[src/rtl/hazard_pkg.sv]
// Shared types and constants for the hazard/forwarding controller of the 5-stage MIPS core.
package hazard_pkg;

  localparam int REG_AW = 5;
  localparam int TNEW_W = 2;
  localparam logic [1:0] TUSE_NONE = 2'd3;

  // D-stage 4:1 operand mux selects
  localparam logic [1:0] FWD_RF = 2'b00;
  localparam logic [1:0] FWD_E  = 2'b01;
  localparam logic [1:0] FWD_M  = 2'b10;
  localparam logic [1:0] FWD_W  = 2'b11;

  // E-stage 3:1 operand mux selects
  localparam logic [1:0] FWDE_REG = 2'b00;
  localparam logic [1:0] FWDE_M   = 2'b01;
  localparam logic [1:0] FWDE_W   = 2'b10;

  typedef struct packed {
    logic [REG_AW-1:0] dst;
    logic [TNEW_W-1:0] tnew;
    logic              md_start;
    logic              md_div;
  } tag_t;

  function automatic logic [TNEW_W-1:0] sat_dec(input logic [TNEW_W-1:0] t);
    return (t == '0) ? t : t - TNEW_W'(1);
  endfunction

endpackage

[src/rtl/hazard_fwd_ctrl_if.sv]
// Datapath <-> hazard controller bundle: register tags in, stall and mux selects out.
interface hazard_fwd_ctrl_if;
  import hazard_pkg::*;

  logic [REG_AW-1:0] d_rs;
  logic [REG_AW-1:0] d_rt;
  logic [1:0]        d_tuse_rs;
  logic [1:0]        d_tuse_rt;
  logic [REG_AW-1:0] d_dst;
  logic [TNEW_W-1:0] d_tnew;
  logic              d_md_start;
  logic              d_md_div;
  logic              d_md_use;
  logic [REG_AW-1:0] e_rs;
  logic [REG_AW-1:0] e_rt;
  logic [REG_AW-1:0] m_rt;

  logic              stall;
  logic [1:0]        fwd_d_rs;
  logic [1:0]        fwd_d_rt;
  logic [1:0]        fwd_e_rs;
  logic [1:0]        fwd_e_rt;
  logic              fwd_m_rt;
  logic              md_busy;

  modport master (
    output d_rs, d_rt, d_tuse_rs, d_tuse_rt, d_dst, d_tnew,
           d_md_start, d_md_div, d_md_use, e_rs, e_rt, m_rt,
    input  stall, fwd_d_rs, fwd_d_rt, fwd_e_rs, fwd_e_rt, fwd_m_rt, md_busy
  );

  modport slave (
    input  d_rs, d_rt, d_tuse_rs, d_tuse_rt, d_dst, d_tnew,
           d_md_start, d_md_div, d_md_use, e_rs, e_rt, m_rt,
    output stall, fwd_d_rs, fwd_d_rt, fwd_e_rs, fwd_e_rt, fwd_m_rt, md_busy
  );

endinterface

[src/rtl/hazard_stage_tag.sv]
// One shadow-pipeline tag register: optional saturating tnew decrement, bubble insert, sync reset.
module hazard_stage_tag
  import hazard_pkg::*;
(
  input  logic clk,
  input  logic reset,
  input  logic bubble,
  input  logic dec_en,
  input  tag_t tag_in,
  output tag_t tag_q
);

  tag_t tag_d;

  always_comb begin
    tag_d = tag_in;
    if (dec_en) tag_d.tnew = sat_dec(tag_in.tnew);
    if (bubble) tag_d = '0;
  end

  always_ff @(posedge clk) begin
    if (reset) tag_q <= '0;
    else       tag_q <= tag_d;
  end

endmodule

[src/rtl/hazard_fwd_ctrl.sv]
// Stall and forwarding-select generator for the 5-stage MIPS core.
// Define HAZARD_MD_EN to add the multiply/divide busy counter and its stall term.
module hazard_fwd_ctrl
  import hazard_pkg::*;
#(
  parameter int MULT_CYCLES = 5,
  parameter int DIV_CYCLES  = 10
) (
  input  logic              clk,
  input  logic              reset,
  hazard_fwd_ctrl_if.slave  bus
);

  tag_t d_tag, e_tag, m_tag, w_tag;
  logic stall_data;
  logic stall;
  logic md_busy;

  assign d_tag = '{dst: bus.d_dst, tnew: bus.d_tnew,
                   md_start: bus.d_md_start, md_div: bus.d_md_div};

  hazard_stage_tag u_tag_e (.clk(clk), .reset(reset), .bubble(stall), .dec_en(1'b0),
                            .tag_in(d_tag), .tag_q(e_tag));
  hazard_stage_tag u_tag_m (.clk(clk), .reset(reset), .bubble(1'b0), .dec_en(1'b1),
                            .tag_in(e_tag), .tag_q(m_tag));
  hazard_stage_tag u_tag_w (.clk(clk), .reset(reset), .bubble(1'b0), .dec_en(1'b1),
                            .tag_in(m_tag), .tag_q(w_tag));

  function automatic logic src_hazard(input logic [REG_AW-1:0] src, input logic [1:0] tuse,
                                      input tag_t e, input tag_t m);
    if (src == '0 || tuse == TUSE_NONE) return 1'b0;
    return (e.dst == src && e.tnew > tuse) || (m.dst == src && m.tnew > tuse);
  endfunction

  // A younger match whose result is not ready yet blocks older forwarding.
  function automatic logic [1:0] fwd_d_sel(input logic [REG_AW-1:0] src,
                                           input tag_t e, input tag_t m, input tag_t w);
    if (src == '0)     return FWD_RF;
    if (e.dst == src)  return (e.tnew == '0) ? FWD_E : FWD_RF;
    if (m.dst == src)  return (m.tnew == '0) ? FWD_M : FWD_RF;
    if (w.dst == src && w.tnew == '0) return FWD_W;
    return FWD_RF;
  endfunction

  function automatic logic [1:0] fwd_e_sel(input logic [REG_AW-1:0] src,
                                           input tag_t m, input tag_t w);
    if (src == '0)     return FWDE_REG;
    if (m.dst == src)  return (m.tnew == '0) ? FWDE_M : FWDE_REG;
    if (w.dst == src && w.tnew == '0) return FWDE_W;
    return FWDE_REG;
  endfunction

  always_comb begin
    stall_data = src_hazard(bus.d_rs, bus.d_tuse_rs, e_tag, m_tag) ||
                 src_hazard(bus.d_rt, bus.d_tuse_rt, e_tag, m_tag);
  end

`ifdef HAZARD_MD_EN
  localparam int MAX_CYC = (DIV_CYCLES > MULT_CYCLES) ? DIV_CYCLES : MULT_CYCLES;
  localparam int CNT_W   = $clog2(MAX_CYC + 1);

  logic [CNT_W-1:0] cnt_q, cnt_d;

  // A fresh mult/div in E reloads the counter even if a previous one is still running.
  always_comb begin
    cnt_d = cnt_q;
    if (e_tag.md_start)    cnt_d = e_tag.md_div ? CNT_W'(DIV_CYCLES) : CNT_W'(MULT_CYCLES);
    else if (cnt_q != '0)  cnt_d = cnt_q - CNT_W'(1);
  end

  always_ff @(posedge clk) begin
    if (reset) cnt_q <= '0;
    else       cnt_q <= cnt_d;
  end

  assign md_busy = e_tag.md_start || (cnt_q != '0);
  assign stall   = stall_data || (bus.d_md_use && md_busy);
`else
  logic unused_md_use;
  assign unused_md_use = bus.d_md_use;
  assign md_busy       = 1'b0;
  assign stall         = stall_data;
`endif

  logic unused_w_md;
  assign unused_w_md = ^{w_tag.md_start, w_tag.md_div};

  assign bus.stall    = stall;
  assign bus.md_busy  = md_busy;
  assign bus.fwd_d_rs = fwd_d_sel(bus.d_rs, e_tag, m_tag, w_tag);
  assign bus.fwd_d_rt = fwd_d_sel(bus.d_rt, e_tag, m_tag, w_tag);
  assign bus.fwd_e_rs = fwd_e_sel(bus.e_rs, m_tag, w_tag);
  assign bus.fwd_e_rt = fwd_e_sel(bus.e_rt, m_tag, w_tag);
  assign bus.fwd_m_rt = (bus.m_rt != '0) && (w_tag.dst == bus.m_rt) && (w_tag.tnew == '0);

endmodule

[src/flat_wrapper.sv]
// flat-port wrapper written by rule: the top's interface ports become plain ports
module hazard_fwd_ctrl_flat import hazard_pkg::*;
#(
  parameter int MULT_CYCLES = 5,
  parameter int DIV_CYCLES  = 10
)
  (clk, reset, bus_d_rs, bus_d_rt, bus_d_tuse_rs, bus_d_tuse_rt, bus_d_dst, bus_d_tnew, bus_d_md_start, bus_d_md_div, bus_d_md_use, bus_e_rs, bus_e_rt, bus_m_rt, bus_stall, bus_fwd_d_rs, bus_fwd_d_rt, bus_fwd_e_rs, bus_fwd_e_rt, bus_fwd_m_rt, bus_md_busy);
  hazard_fwd_ctrl_if bus_i ();
  input  logic clk;
  input  logic reset;
  input wire logic [$bits(bus_i.d_rs)-1:0] bus_d_rs;
  input wire logic [$bits(bus_i.d_rt)-1:0] bus_d_rt;
  input wire logic [$bits(bus_i.d_tuse_rs)-1:0] bus_d_tuse_rs;
  input wire logic [$bits(bus_i.d_tuse_rt)-1:0] bus_d_tuse_rt;
  input wire logic [$bits(bus_i.d_dst)-1:0] bus_d_dst;
  input wire logic [$bits(bus_i.d_tnew)-1:0] bus_d_tnew;
  input wire logic [$bits(bus_i.d_md_start)-1:0] bus_d_md_start;
  input wire logic [$bits(bus_i.d_md_div)-1:0] bus_d_md_div;
  input wire logic [$bits(bus_i.d_md_use)-1:0] bus_d_md_use;
  input wire logic [$bits(bus_i.e_rs)-1:0] bus_e_rs;
  input wire logic [$bits(bus_i.e_rt)-1:0] bus_e_rt;
  input wire logic [$bits(bus_i.m_rt)-1:0] bus_m_rt;
  output wire logic [$bits(bus_i.stall)-1:0] bus_stall;
  output wire logic [$bits(bus_i.fwd_d_rs)-1:0] bus_fwd_d_rs;
  output wire logic [$bits(bus_i.fwd_d_rt)-1:0] bus_fwd_d_rt;
  output wire logic [$bits(bus_i.fwd_e_rs)-1:0] bus_fwd_e_rs;
  output wire logic [$bits(bus_i.fwd_e_rt)-1:0] bus_fwd_e_rt;
  output wire logic [$bits(bus_i.fwd_m_rt)-1:0] bus_fwd_m_rt;
  output wire logic [$bits(bus_i.md_busy)-1:0] bus_md_busy;
  assign bus_i.d_rs = bus_d_rs;
  assign bus_i.d_rt = bus_d_rt;
  assign bus_i.d_tuse_rs = bus_d_tuse_rs;
  assign bus_i.d_tuse_rt = bus_d_tuse_rt;
  assign bus_i.d_dst = bus_d_dst;
  assign bus_i.d_tnew = bus_d_tnew;
  assign bus_i.d_md_start = bus_d_md_start;
  assign bus_i.d_md_div = bus_d_md_div;
  assign bus_i.d_md_use = bus_d_md_use;
  assign bus_i.e_rs = bus_e_rs;
  assign bus_i.e_rt = bus_e_rt;
  assign bus_i.m_rt = bus_m_rt;
  assign bus_stall = bus_i.stall;
  assign bus_fwd_d_rs = bus_i.fwd_d_rs;
  assign bus_fwd_d_rt = bus_i.fwd_d_rt;
  assign bus_fwd_e_rs = bus_i.fwd_e_rs;
  assign bus_fwd_e_rt = bus_i.fwd_e_rt;
  assign bus_fwd_m_rt = bus_i.fwd_m_rt;
  assign bus_md_busy = bus_i.md_busy;
  hazard_fwd_ctrl #(.MULT_CYCLES(MULT_CYCLES), .DIV_CYCLES(DIV_CYCLES)) u_core (.clk(clk), .reset(reset), .bus(bus_i));
endmodule
[config.mk]
export PLATFORM = ihp-sg13g2
export DESIGN_NAME = hazard_fwd_ctrl_flat
export DESIGN_NICKNAME = d
export VERILOG_FILES = /design/src/rtl/hazard_pkg.sv /design/src/rtl/hazard_fwd_ctrl_if.sv /design/src/rtl/hazard_stage_tag.sv /design/src/rtl/hazard_fwd_ctrl.sv /design/src/flat_wrapper.sv
export SDC_FILE = /design/constraint.sdc
export NUM_CORES = 1
export LEC_CHECK = 0
export ABC_AREA = 0
export BUFFER_PORTS_ARGS = -buffer_cell sg13g2_buf_2
export CORE_MARGIN = 20
export CORE_UTILIZATION = 35
export CTS_CLUSTER_DIAMETER = 120
export DETAILED_ROUTE_END_ITERATION = 8
export SYNTH_ARGS = -nofsm -noshare
export SYNTH_HDL_FRONTEND = slang
export SYNTH_HIERARCHICAL = 1
export SYNTH_SLANG_ARGS = --single-unit
[constraint.sdc]
create_clock -name clk -period 2.4 [get_ports clk]
set_input_delay 0.12 -clock clk [delete_from_list [all_inputs] [get_ports clk]]
set_output_delay 0.12 -clock clk [all_outputs]
set_load 0.01 [all_outputs]
==> results of run 1 <==
## power breakdown
part           internal (mW)  total, mW  switching (mW)
clock                 0.0806      0.165          0.0839
sequential             0.483      0.492         0.00878
combinational         0.0544      0.104          0.0498
## final cells by class
type	count	share of cell area
clock buffers	5	0.0199
clock inverters	3	0.00447
inverters	9	0.0134
multi-input cells	156	0.490
flip-flops and latches	21	0.282
tie cells	35	0.0696
repair buffers	49	0.121
## registers in the layout, summed over array words and instances (netlist names)
register              count
u_core/u_tag_m/tag_q      7
u_core/u_tag_w/tag_q      7
u_core/u_tag_e/tag_q      7
## stage by stage
stage	util	hold WS [ns]	cells
after floorplan	-	0.207	226
after global placement	0.445	0.270	270
after detailed placement	0.445	0.270	270
after CTS	0.456	0.0637	278
after global routing	0.456	0.0551	278
final	0.456	0.0718	278
## final timing paths
| check | end | slack, ns | depth (start not counted) |
|---|---|---|---|
| max reg2reg | u_core/u_tag_e/tag_q[3] | 1.13 | 7 |
| max | bus_stall | 1.02 | 6 |
| min reg2reg | u_core/u_tag_m/tag_q[6] | 0.30 | 1 |
| min | u_core/u_tag_e/tag_q[8] | 0.07 | 2 |
## layer usage
metal   global-route usage  up-vias
Metal5                   0        -
Metal4             0.00161        0
Metal3              0.0799       16
Metal2               0.125      561
Metal1                   -      803
## placed cells by master, fill, tap and decap left out
cell / n
buf_2: 47
xor2_1: 27
tiehi: 27
xnor2_1: 25
dfrbpq_1: 21
and2_1: 17
inv_1: 12
nand2b_1: 11
nor3_1: 9
nor4_1: 9
a21oi_1: 9
nand3_1: 8
tielo: 8
nand4_1: 7
buf_4: 5
o21ai_1: 5
nand3b_1: 5
nand2_1: 4
nor2_2: 4
and3_1: 4
a22oi_1: 3
or2_2: 3
nor2b_1: 2
or3_1: 2
buf_1: 2
nor2_1: 1
nor4_2: 1
==> results.md, run 1 <==
- Status: finished, final reports clean
- Setup violators final: 0
- Die X: roughly 130 um
- Worst setup path start: u_core/u_tag_m/tag_q[5]
- RSZ-0062 raised after global routing: false
- Instance count of the mapped netlist: 196
- Hold WC Path Type: input port to flip-flop
- Crit-path cells: xor2_1 > nor3_1 > nand3_1 > nand3b_1 > nand4_1 > buf_2
- Lkg Pwr: 286 nW
- DIE HEIGHT: ~130 um
- Critical path class: flip-flop to primary output
- Final Instance Area: between 3000 and 4000 sq um
- WP buf/inv: 1
- Placed Instance Area: between 3000 and 4000 sq um
- Row Count: 23
- Core area: 8010 sq um
- Power Total: about 0.76 mW
- Vias in the first global route: roughly 1400
- Congestion Overflow GR: 0
- Tap cells: 0
- Resize count post-CTS: 0
- Filler cells: about 500
- Final WS setup: slightly above 1 ns
- H-tree depth: 2
- CP arrival: 1.26 ns
- Reg area: 1030 sq um
- Worst setup SP type: flip-flop
- Top-Level Pins: 52
- Hold Path Origin: bus_d_dst[4]
- Die area: ~18000 sq um
- Setup TNS: 0 ns
- Critical Path Slowest Stage Cell: dfrbpq_1
- Area of the mapped netlist: 2990 sq um
- Largest net degree at the start of global routing: 9
- YS warnings: 7
- Metal2 Wirelength: 3.34 mm
- Clk Latency, worst-skew pair: 0.19 ns
- Antenna violations before repair: 0
- Count of buffers from port buffering: 47
- WL Metal4: around 120 um
- Max-cap violation count: 0
- Initial core utilization: 0.373
- Vias after detailed routing: approximately 1400
- Setup bufs post-CTS: 0
- TritonRoute pass-1 iters: 4
- Detail Route Antenna Nets: 0
- Initial drt markers: 63
- Clk buf depth: 2
- Placer Congestion: around 0.54
- Crit path max-delay family: simple AND/OR/NAND/NOR gates
- Wirelength, routed: 6.20 mm
- Crit path capture type: primary output
- Max incr delay on CP: 0.25 ns
- Hpwl dp: 5.21 mm
- Layout cell share with drive strength beyond 1: 0.216
- Fin crit period: ~1.4 ns
- Gr usage total: 0.0502
- Slew @ Worst Pin: 0.208 ns
- Worst VDD drop: 1.85 mV
- Synthesized area per cell: 15.2 sq um
- WL per Instance: approximately 22 um
- First-pass GRT wire length: 9.54 mm
- CTS tree: built
- Diodes inserted: 0
- Clk slew on worst S/H paths: 0.04 ns
- Post-place setup slack: 1.09 ns
- Hold_buf cts: 0
- Metal3 wire length: 2.74 mm
- P&R area growth vs syn: 22.2%
- Crit Path Max Fanout: 5
- DR DRC count: 0
- Final Cycle Share: 0.573
- CTS root buffer: buf_4
- Max Slew Vio Count: 0
- CP required: 2.28 ns
- Max-Slew Margin vs Limit: 0.917
- PwrDens: 208 nW/um^2
- Num CTS Buffers: 5
- Nets: ~320
- Max-fanout violation count: 0
- Via/cell ratio: slightly below 5
- Clock Skews: 0.00275 ns
- Max Used Layer: Metal4
- Sink Count: 21
- Area of the multi-input gates: between 1500 and 2000 sq um
- Reg2reg start: u_core/u_tag_m/tag_q[5]
- Final Hold Viols: 0
- Fmax: slightly above 700 MHz
No activity file was read; power rests on OpenSTA's default activity.
==> inputs of run 2 (changes only) <==
--- a/config.mk
+++ b/config.mk
@@ -5,7 +5,7 @@
 export SDC_FILE = /design/constraint.sdc
 export NUM_CORES = 1
 export LEC_CHECK = 0
-export ABC_AREA = 0
+export ABC_AREA = 1
 export BUFFER_PORTS_ARGS = -buffer_cell sg13g2_buf_2
 export CORE_MARGIN = 20
 export CORE_UTILIZATION = 35
==> constraint.sdc (replaced) <==
create_clock -name clk -period 1.45 [get_ports clk]
set_input_delay 0.0725 -clock clk [delete_from_list [all_inputs] [get_ports clk]]
set_output_delay 0.0725 -clock clk [all_outputs]
set_load 0.01 [all_outputs]
==> run 2 against run 1 <==
  * Sequential power increased by 66%
  * Critical path type unchanged
  * Clock skew about the same
  * Critical path depth grew 2
  * Global-route usage rose by 0.17 points
  * Wire length grew 10%
==> results.md, run 2 <==
- H-tree depth: 2 (unchanged)
- WL Metal4: 273 um (was 121 um)
- Reg-to-reg slack, setup: 0.37 ns (was 1.13 ns)
- Crit path capture type: primary output (unchanged)
- Clk Latency, worst-skew pair: 0.19 ns (about the same)
- Clock Skews: 0.00226 ns (was 0.00275 ns)
- Layout cell share with drive strength beyond 1: 0.225 (was 0.216)
- Worst VDD drop: 3.72 mV (was 1.85 mV)
- CP arrival: 1.11 ns (was 1.26 ns)
- Diodes inserted: 0 (unchanged)
- P&R area growth vs syn: 19.7% (was 22.2%)
- Wirelength, routed: 6.84 mm (was 6.20 mm)
- Hold Slack: 0.0275 ns (was 0.0718 ns)
- DR DRC count: 0 (unchanged)
- Core area: 8710 sq um (was 8010 sq um)
- YS warnings: 7 (unchanged)
- Instance count of the mapped netlist: 259 (was 196)
- Crit-path cells: xnor2_1 > nand2_1 > nor2b_1 > nand3_1 > nand2_1 > nand2_1 > nand2_1 > buf_2 (was xor2_1 > nor3_1 > nand3_1 > nand3b_1 > nand4_1 > buf_2)
- Max-cap violation count: 0 (unchanged)
- Via/cell ratio: 5.06 (was 4.96)
- Final Cycle Share: 0.816
- Fin crit period: about 1.2 ns
- Crit Path Max Fanout: 7 (was 5)
- Die X: 137 um (was 132 um)
- Vias in the first global route: 1707 (was 1447)
- Synthesized area per cell: 12.6 sq um (was 15.2 sq um)
- Metal3 wire length: 3.19 mm (was 2.74 mm)
- CP dominant cell by count: nand2_1
- Most frequent cells in the layout: buf_2 (47), nand2_1 (39), inv_1 (32), nor2_1 (23), tiehi (23) (was buf_2 (47), xor2_1 (27), tiehi (27), xnor2_1 (25), dfrbpq_1 (21))
- Biggest regs: u_core/u_tag_e/tag_q x7, u_core/u_tag_m/tag_q x7, u_core/u_tag_w/tag_q x7 (unchanged)
- Initial drt markers: 97 (was 63)
- Max Slew Vio Count: 0 (unchanged)
- Crit path max-delay family: simple AND/OR/NAND/NOR gates (unchanged)
- Final Instance Area: 3910 sq um (was 3650 sq um)
- Hpwl dp: 5.79 mm (was 5.21 mm)
- Final Hold Viols: 0 (unchanged)
- Sink Count: 21 (unchanged)
- Reg2reg start: u_core/u_tag_m/tag_q[8] (was u_core/u_tag_m/tag_q[5])
- Num CTS Buffers: 5 (unchanged)
- Largest net degree at the start of global routing: 8 (was 9)
- Worst setup SP type: flip-flop (unchanged)
- Resize count post-CTS: 0 (unchanged)
- Setup violators final: 0 (unchanged)
- WP buf/inv: 1 (unchanged)
- WL per Instance: 20.5 um (was 22.3 um)
- Final Non-Filler Cells: 334 (was 278)
- Placed Instances: 326 (was 270)
- CTS root buffer: buf_4 (unchanged)
- CP required: 1.38 ns (was 2.28 ns)
- Filler cells: 572 (was 502)
- Antenna violations before repair: 0 (unchanged)
- RSZ-0062 raised after global routing: false (unchanged)
- Metal2 Wirelength: 3.37 mm (was 3.34 mm)
- Critical path class: flip-flop to primary output (unchanged)
- Lkg Pwr: 310 nW (was 286 nW)
- Top-Level Pins: 52 (unchanged)
- First-pass GRT wire length: 10.5 mm (was 9.54 mm)
- Area of the mapped netlist: 3260 sq um (was 2990 sq um)
- DIE HEIGHT: 137 um (was 132 um)
- Hold Path Origin: bus_d_dst[1] (was bus_d_dst[4])
- Status: finished, final reports clean (unchanged)
- TritonRoute pass-1 iters: 4 (unchanged)
- PwrDens: 329 nW/um^2 (was 208 nW/um^2)
- Setup TNS: 0 ns (unchanged)
- Row Count: 24 (was 23)
- Max incr delay on CP: 0.28 ns (was 0.25 ns)
- Tap cells: 0 (unchanged)
- Initial core utilization: 0.375 (was 0.373)
- Gr usage total: 0.0519 (was 0.0502)
- Vias after detailed routing: 1690 (was 1380)
- Slew @ Worst Pin: 0.245 ns (was 0.208 ns)
- Die area: 18700 sq um (was 17500 sq um)
- Worst reg2reg endpoint: u_core/u_tag_e/tag_q[4] (was u_core/u_tag_e/tag_q[3])
- Clk buf depth: 2 (unchanged)
- CTS tree: built (unchanged)
- R2R depth: 10 (was 7)
- Hold_buf cts: 0 (unchanged)
- Max-fanout violation count: 0 (unchanged)
- Placer Congestion: 0.514 (was 0.537)
- Nets: 374 (was 318)
- Max Used Layer: Metal4 (unchanged)
- Hold depth: 2 (unchanged)
- Placed Instance Area: 3820 sq um (was 3560 sq um)
- Congestion Overflow GR: 0 (unchanged)
- Detail Route Antenna Nets: 0 (unchanged)
- Worst Hold End: u_core/u_tag_e/tag_q[5] (was u_core/u_tag_e/tag_q[8])
- Max-Slew Margin vs Limit: 0.902 (was 0.917)
- Clk slew on worst S/H paths: 0.04 ns (about the same)
- Critical Path Slowest Stage Cell: dfrbpq_1 (unchanged)
- Fmax: 845 MHz
- Setup bufs post-CTS: 0 (unchanged)
- Commonest non-fill, non-tap cell in the layout: buf_2 (unchanged)
- Final core occ: 0.449 (was 0.456)
- Hold WC Path Type: input port to flip-flop (unchanged)
- Count of buffers from port buffering: 47 (unchanged)
run 2: power by group:
part	switching, mW	internal [mW]
clock network	0.133	0.133
registers	0.0157	0.800
logic	0.104	0.0979
total	0.253	1.03
run 2: layer usage:
layer / GRT usage / up-vias
Metal1: - / 956
Metal2: 0.125 / 696
Metal5: 0 / -
Metal3: 0.0871 / 38
Metal4: 0 / 0
run 2: worst max-delay path by stage:
stage	depth (start not counted)	endpoint	slack (ns)	from
after CTS	8	bus_stall	0.23	u_core/u_tag_m/tag_q[8]
after global routing	8	bus_stall	0.08	u_core/u_tag_m/tag_q[8]
after detailed placement	9	u_core/u_tag_e/tag_q[3]	0.33	u_core/u_tag_m/tag_q[8]
final	8	bus_stall	0.27	u_core/u_tag_m/tag_q[8]
after global placement	9	u_core/u_tag_e/tag_q[3]	0.35	u_core/u_tag_m/tag_q[8]
after floorplan	9	u_core/u_tag_e/tag_q[3]	0.48	u_core/u_tag_m/tag_q[7]
run 2: area by class of cell:
class,count,area (sq um),area share
clock buffer,5,72.6,0.0186
timing repair buffer,47,426,0.109
clock inverter,3,16.3,0.00418
tie,27,196,0.0501
sequential,21,1030,0.263
inverter,36,209,0.0534
multi-input combinational,195,1960,0.501
run 2: stage by stage:
stage	total power [mW]	setup slack (ns)
final	1.28	0.267
after global placement	1.02	0.354
after floorplan	0.947	0.482
after detailed placement	1.03	0.332
after CTS	1.30	0.227
after global routing	1.34	0.0844
==> inputs of run 3 (changes only) <==
--- a/config.mk
+++ b/config.mk
@@ -5,7 +5,7 @@
 export SDC_FILE = /design/constraint.sdc
 export NUM_CORES = 1
 export LEC_CHECK = 0
-export ABC_AREA = 1
+export ABC_AREA = 0
 export BUFFER_PORTS_ARGS = -buffer_cell sg13g2_buf_2
 export CORE_MARGIN = 20
 export CORE_UTILIZATION = 35
==> constraint.sdc (replaced) <==
create_clock -name clk -period 1.2 [get_ports clk]
set_input_delay 0.06 -clock clk [delete_from_list [all_inputs] [get_ports clk]]
set_output_delay 0.06 -clock clk [all_outputs]
set_load 0.01 [all_outputs]
==> run 3 against run 2 <==
  * The run now ends with setup timing unresolved
  * Largest power group unchanged
  * Utilization is 5.1 points higher
  * Worst hold slack lost 0.011 ns
  * Combinational power up 17%
  * Sequential share of layout area barely moved
  * First-iteration DRC count fell by 18%
  * Global-route usage decreased by 0.11 points
  * Die area down 6.0%
  * Wire length is 3.2% lower
  * Cell count is 7.2% lower
  * Clock skew rose by 0.0022 ns
  * Register-to-register slack worse by 0.35 ns
==> results.md, run 3 (synthesized netlist as in run 1, its figures left out) <==
- TritonRoute pass-1 iters: 4 (unchanged)
- Crit-path cells: xor2_1 > nor3_2 > nand3_1 > buf_1 > or3_1 > a21oi_1 > buf_2 (was xnor2_1 > nand2_1 > nor2b_1 > nand3_1 > nand2_1 > nand2_1 > nand2_1 > buf_2)
- Hold Slack: 0.0166 ns (was 0.0275 ns)
- Critical Path Slowest Stage Cell: dfrbpq_2 (was dfrbpq_1)
- Commonest non-fill, non-tap cell in the layout: buf_2 (unchanged)
- Failing checks: setup timing
- Vias after detailed routing: 1474 (was 1690)
- Max-cap violation count: 0 (unchanged)
- Filler cells: 487 (was 572)
- Nets: 350 (was 374)
- Worst Hold End: u_core/u_tag_e/tag_q[4] (was u_core/u_tag_e/tag_q[5])
- Lkg Pwr: 268 nW (was 310 nW)
- Wirelength, routed: 6.62 mm (was 6.84 mm)
- Max Slew Vio Count: 0 (unchanged)
- Final Instance Area: 4000 sq um (was 3910 sq um)
- Hold Path Origin: bus_d_dst[0] (was bus_d_dst[1])
- Clk slew on worst S/H paths: 0.04 ns (about the same)
- Power Total: 1.55 mW (was 1.28 mW)
- Max incr delay on CP: 0.20 ns (was 0.28 ns)
- Crit path capture type: primary output (unchanged)
- Diodes inserted: 0 (unchanged)
- Setup violators final: 3 (was 0)
- Post-place setup slack: -0.0202 ns (was 0.332 ns)
- Max-fanout violation count: 0 (unchanged)
- Placed Instances: 289 (was 326)
- Slew @ Worst Pin: 0.192 ns (was 0.245 ns)
- H-tree depth: 2 (unchanged)
- Hold WC Path Type: input port to flip-flop (unchanged)
- Core area: 8010 sq um (was 8710 sq um)
- Congestion Overflow GR: 0 (unchanged)
- Max-Slew Margin vs Limit: 0.923 (was 0.902)
- Status: finished with violations (was finished, final reports clean)
- DR DRC count: 0 (unchanged)
- Worst setup SP type: flip-flop (unchanged)
- Hold depth: 2 (unchanged)
- Tap cells: 0 (unchanged)
- Top-Level Pins: 52 (unchanged)
- Initial core utilization: 0.373 (was 0.375)
- CTS tree: built (unchanged)
- R2R depth: 8 (was 10)
- Die area: 17500 sq um (was 18700 sq um)
- DIE HEIGHT: 132 um (was 137 um)
- Clk Latency, worst-skew pair: 0.19 ns (about the same)
- Num CTS Buffers: 5 (unchanged)
- Final Non-Filler Cells: 310 (was 334)
- Count of buffers from port buffering: 47 (unchanged)
- Reg-to-reg slack, setup: 0.02 ns (was 0.37 ns)
- Placer Congestion: 0.538 (was 0.514)
- Sink Count: 21 (unchanged)
- Biggest regs: u_core/u_tag_e/tag_q x7, u_core/u_tag_m/tag_q x7, u_core/u_tag_w/tag_q x7 (unchanged)
- Initial drt markers: 80 (was 97)
- Worst reg2reg endpoint: u_core/u_tag_e/tag_q[3] (was u_core/u_tag_e/tag_q[4])
- Worst VDD drop: 4.36 mV (was 3.72 mV)
- Final Hold Viols: 0 (unchanged)
- Detail Route Antenna Nets: 0 (unchanged)
- Fin crit period: 1.22 ns
- Via/cell ratio: 4.75 (was 5.06)
- Reg2reg start: u_core/u_tag_m/tag_q[8] (unchanged)
- PwrDens: 388 nW/um^2 (was 329 nW/um^2)
- Vias in the first global route: 1504 (was 1707)
- Final Cycle Share: 1.02
- WL per Instance: 21.3 um (was 20.5 um)
- Row Count: 23 (was 24)
- Largest net degree at the start of global routing: 8 (unchanged)
- Gr usage total: 0.0508 (was 0.0519)
- Hold_buf cts: 0 (unchanged)
- Antenna violations before repair: 0 (unchanged)
- Most frequent cells in the layout: buf_2 (51), buf_1 (30), xor2_1 (27), tiehi (27), xnor2_1 (25) (was buf_2 (47), nand2_1 (39), inv_1 (32), nor2_1 (23), tiehi (23))
- CP arrival: 1.16 ns (was 1.11 ns)
- Final WS setup: -0.0241 ns (was 0.267 ns)
- RSZ-0062 raised after global routing: true (was false)
- Clock Skews: 0.00449 ns (was 0.00226 ns)
- CP required: 1.14 ns (was 1.38 ns)
- Placed Instance Area: 3700 sq um (was 3820 sq um)
- Fmax: 817 MHz
- Layout cell share with drive strength beyond 1: 0.284 (was 0.225)
- Die X: 132 um (was 137 um)
- P&R area growth vs syn: 34.0% (was 19.7%)
- Clk buf depth: 2 (unchanged)
- Critical path class: flip-flop to primary output (unchanged)
- First-pass GRT wire length: 9.79 mm (was 10.5 mm)
- CTS root buffer: buf_4 (unchanged)
- Hpwl dp: 5.36 mm (was 5.79 mm)
- Crit Path Max Fanout: 3 (was 7)
run 3: cell count changes in the layout (fill, tap and decap cells not counted), moves of 7 or more:
cell and delta:
inv_2 -7, nor2_1 -22, inv_1 -20, dfrbpq_1 -13, nor2b_1 -17, nand3_1 -14
xor2_1 +9, buf_1 +30, and2_1 +16, dfrbpq_2 +13, nand2b_1 +9, nand2_1 -35
run 3: routing by layer:
metal / vias to the layer above / track usage / routed length [um]
Metal1: 867 / - / -
Metal2: 590 / 0.124 / 3720
Metal3: 17 / 0.0827 / 2790
Metal4: 0 / 0.00188 / 102
Metal5: - / 0 / 0
run 3: through the flow:
step                       util  TNS (ns)
after global placement    0.462   -0.0280
after CTS                 0.484   -0.0590
after floorplan               -         0
final                     0.499   -0.0567
after detailed placement  0.462   -0.0202
after global routing      0.499    -0.917
run 3: cell type report:
cell class                      count  area, sq um  share of cell area
Timing Repair Buffer               81          680               0.170
Tie cell                           35          254              0.0635
Clock buffer                        5         72.6              0.0181
Inverter                            9         49.0              0.0122
Clock inverter                      3         16.3             0.00408
Multi-Input combinational cell    156         1880               0.469
Sequential cell                    21         1050               0.263
run 3: how the worst max path moves through the flow:
stage                                        from                      end  slack, ns  cells after the start
final                     u_core/u_tag_m/tag_q[6]          bus_fwd_d_rt[1]      -0.02                      7
after global routing      u_core/u_tag_m/tag_q[8]          bus_fwd_d_rt[0]      -0.11                      7
after CTS                 u_core/u_tag_m/tag_q[6]          bus_fwd_d_rt[1]      -0.02                      7
after detailed placement              bus_d_rt[4]  u_core/u_tag_e/tag_q[3]      -0.02                      7
after global placement                bus_d_rt[4]  u_core/u_tag_e/tag_q[3]      -0.03                      7
after floorplan           u_core/u_tag_m/tag_q[5]  u_core/u_tag_e/tag_q[3]       0.07                      7
run 3: where the power goes:
part	total [mW]	switching (mW)	internal, mW
combinational	0.236	0.117	0.118
clock	0.330	0.168	0.161
sequential	0.985	0.0142	0.971
run 3: worst max-delay path: cells and delay by family, from the launching register on:
family	cells	cell delay, ns
compound gates	1	0.08
xor+xnor	1	0.11
buf+inv	2	0.21
flops	1	0.20
simple gates	3	0.37
run 3: timing repair:
action                     4_1_cts  5_1_grt
pin swaps                        8       17
resized for setup               16       11
gates cloned                     0        0
setup endpoints to repair       11       16
setup buffers                    5       10
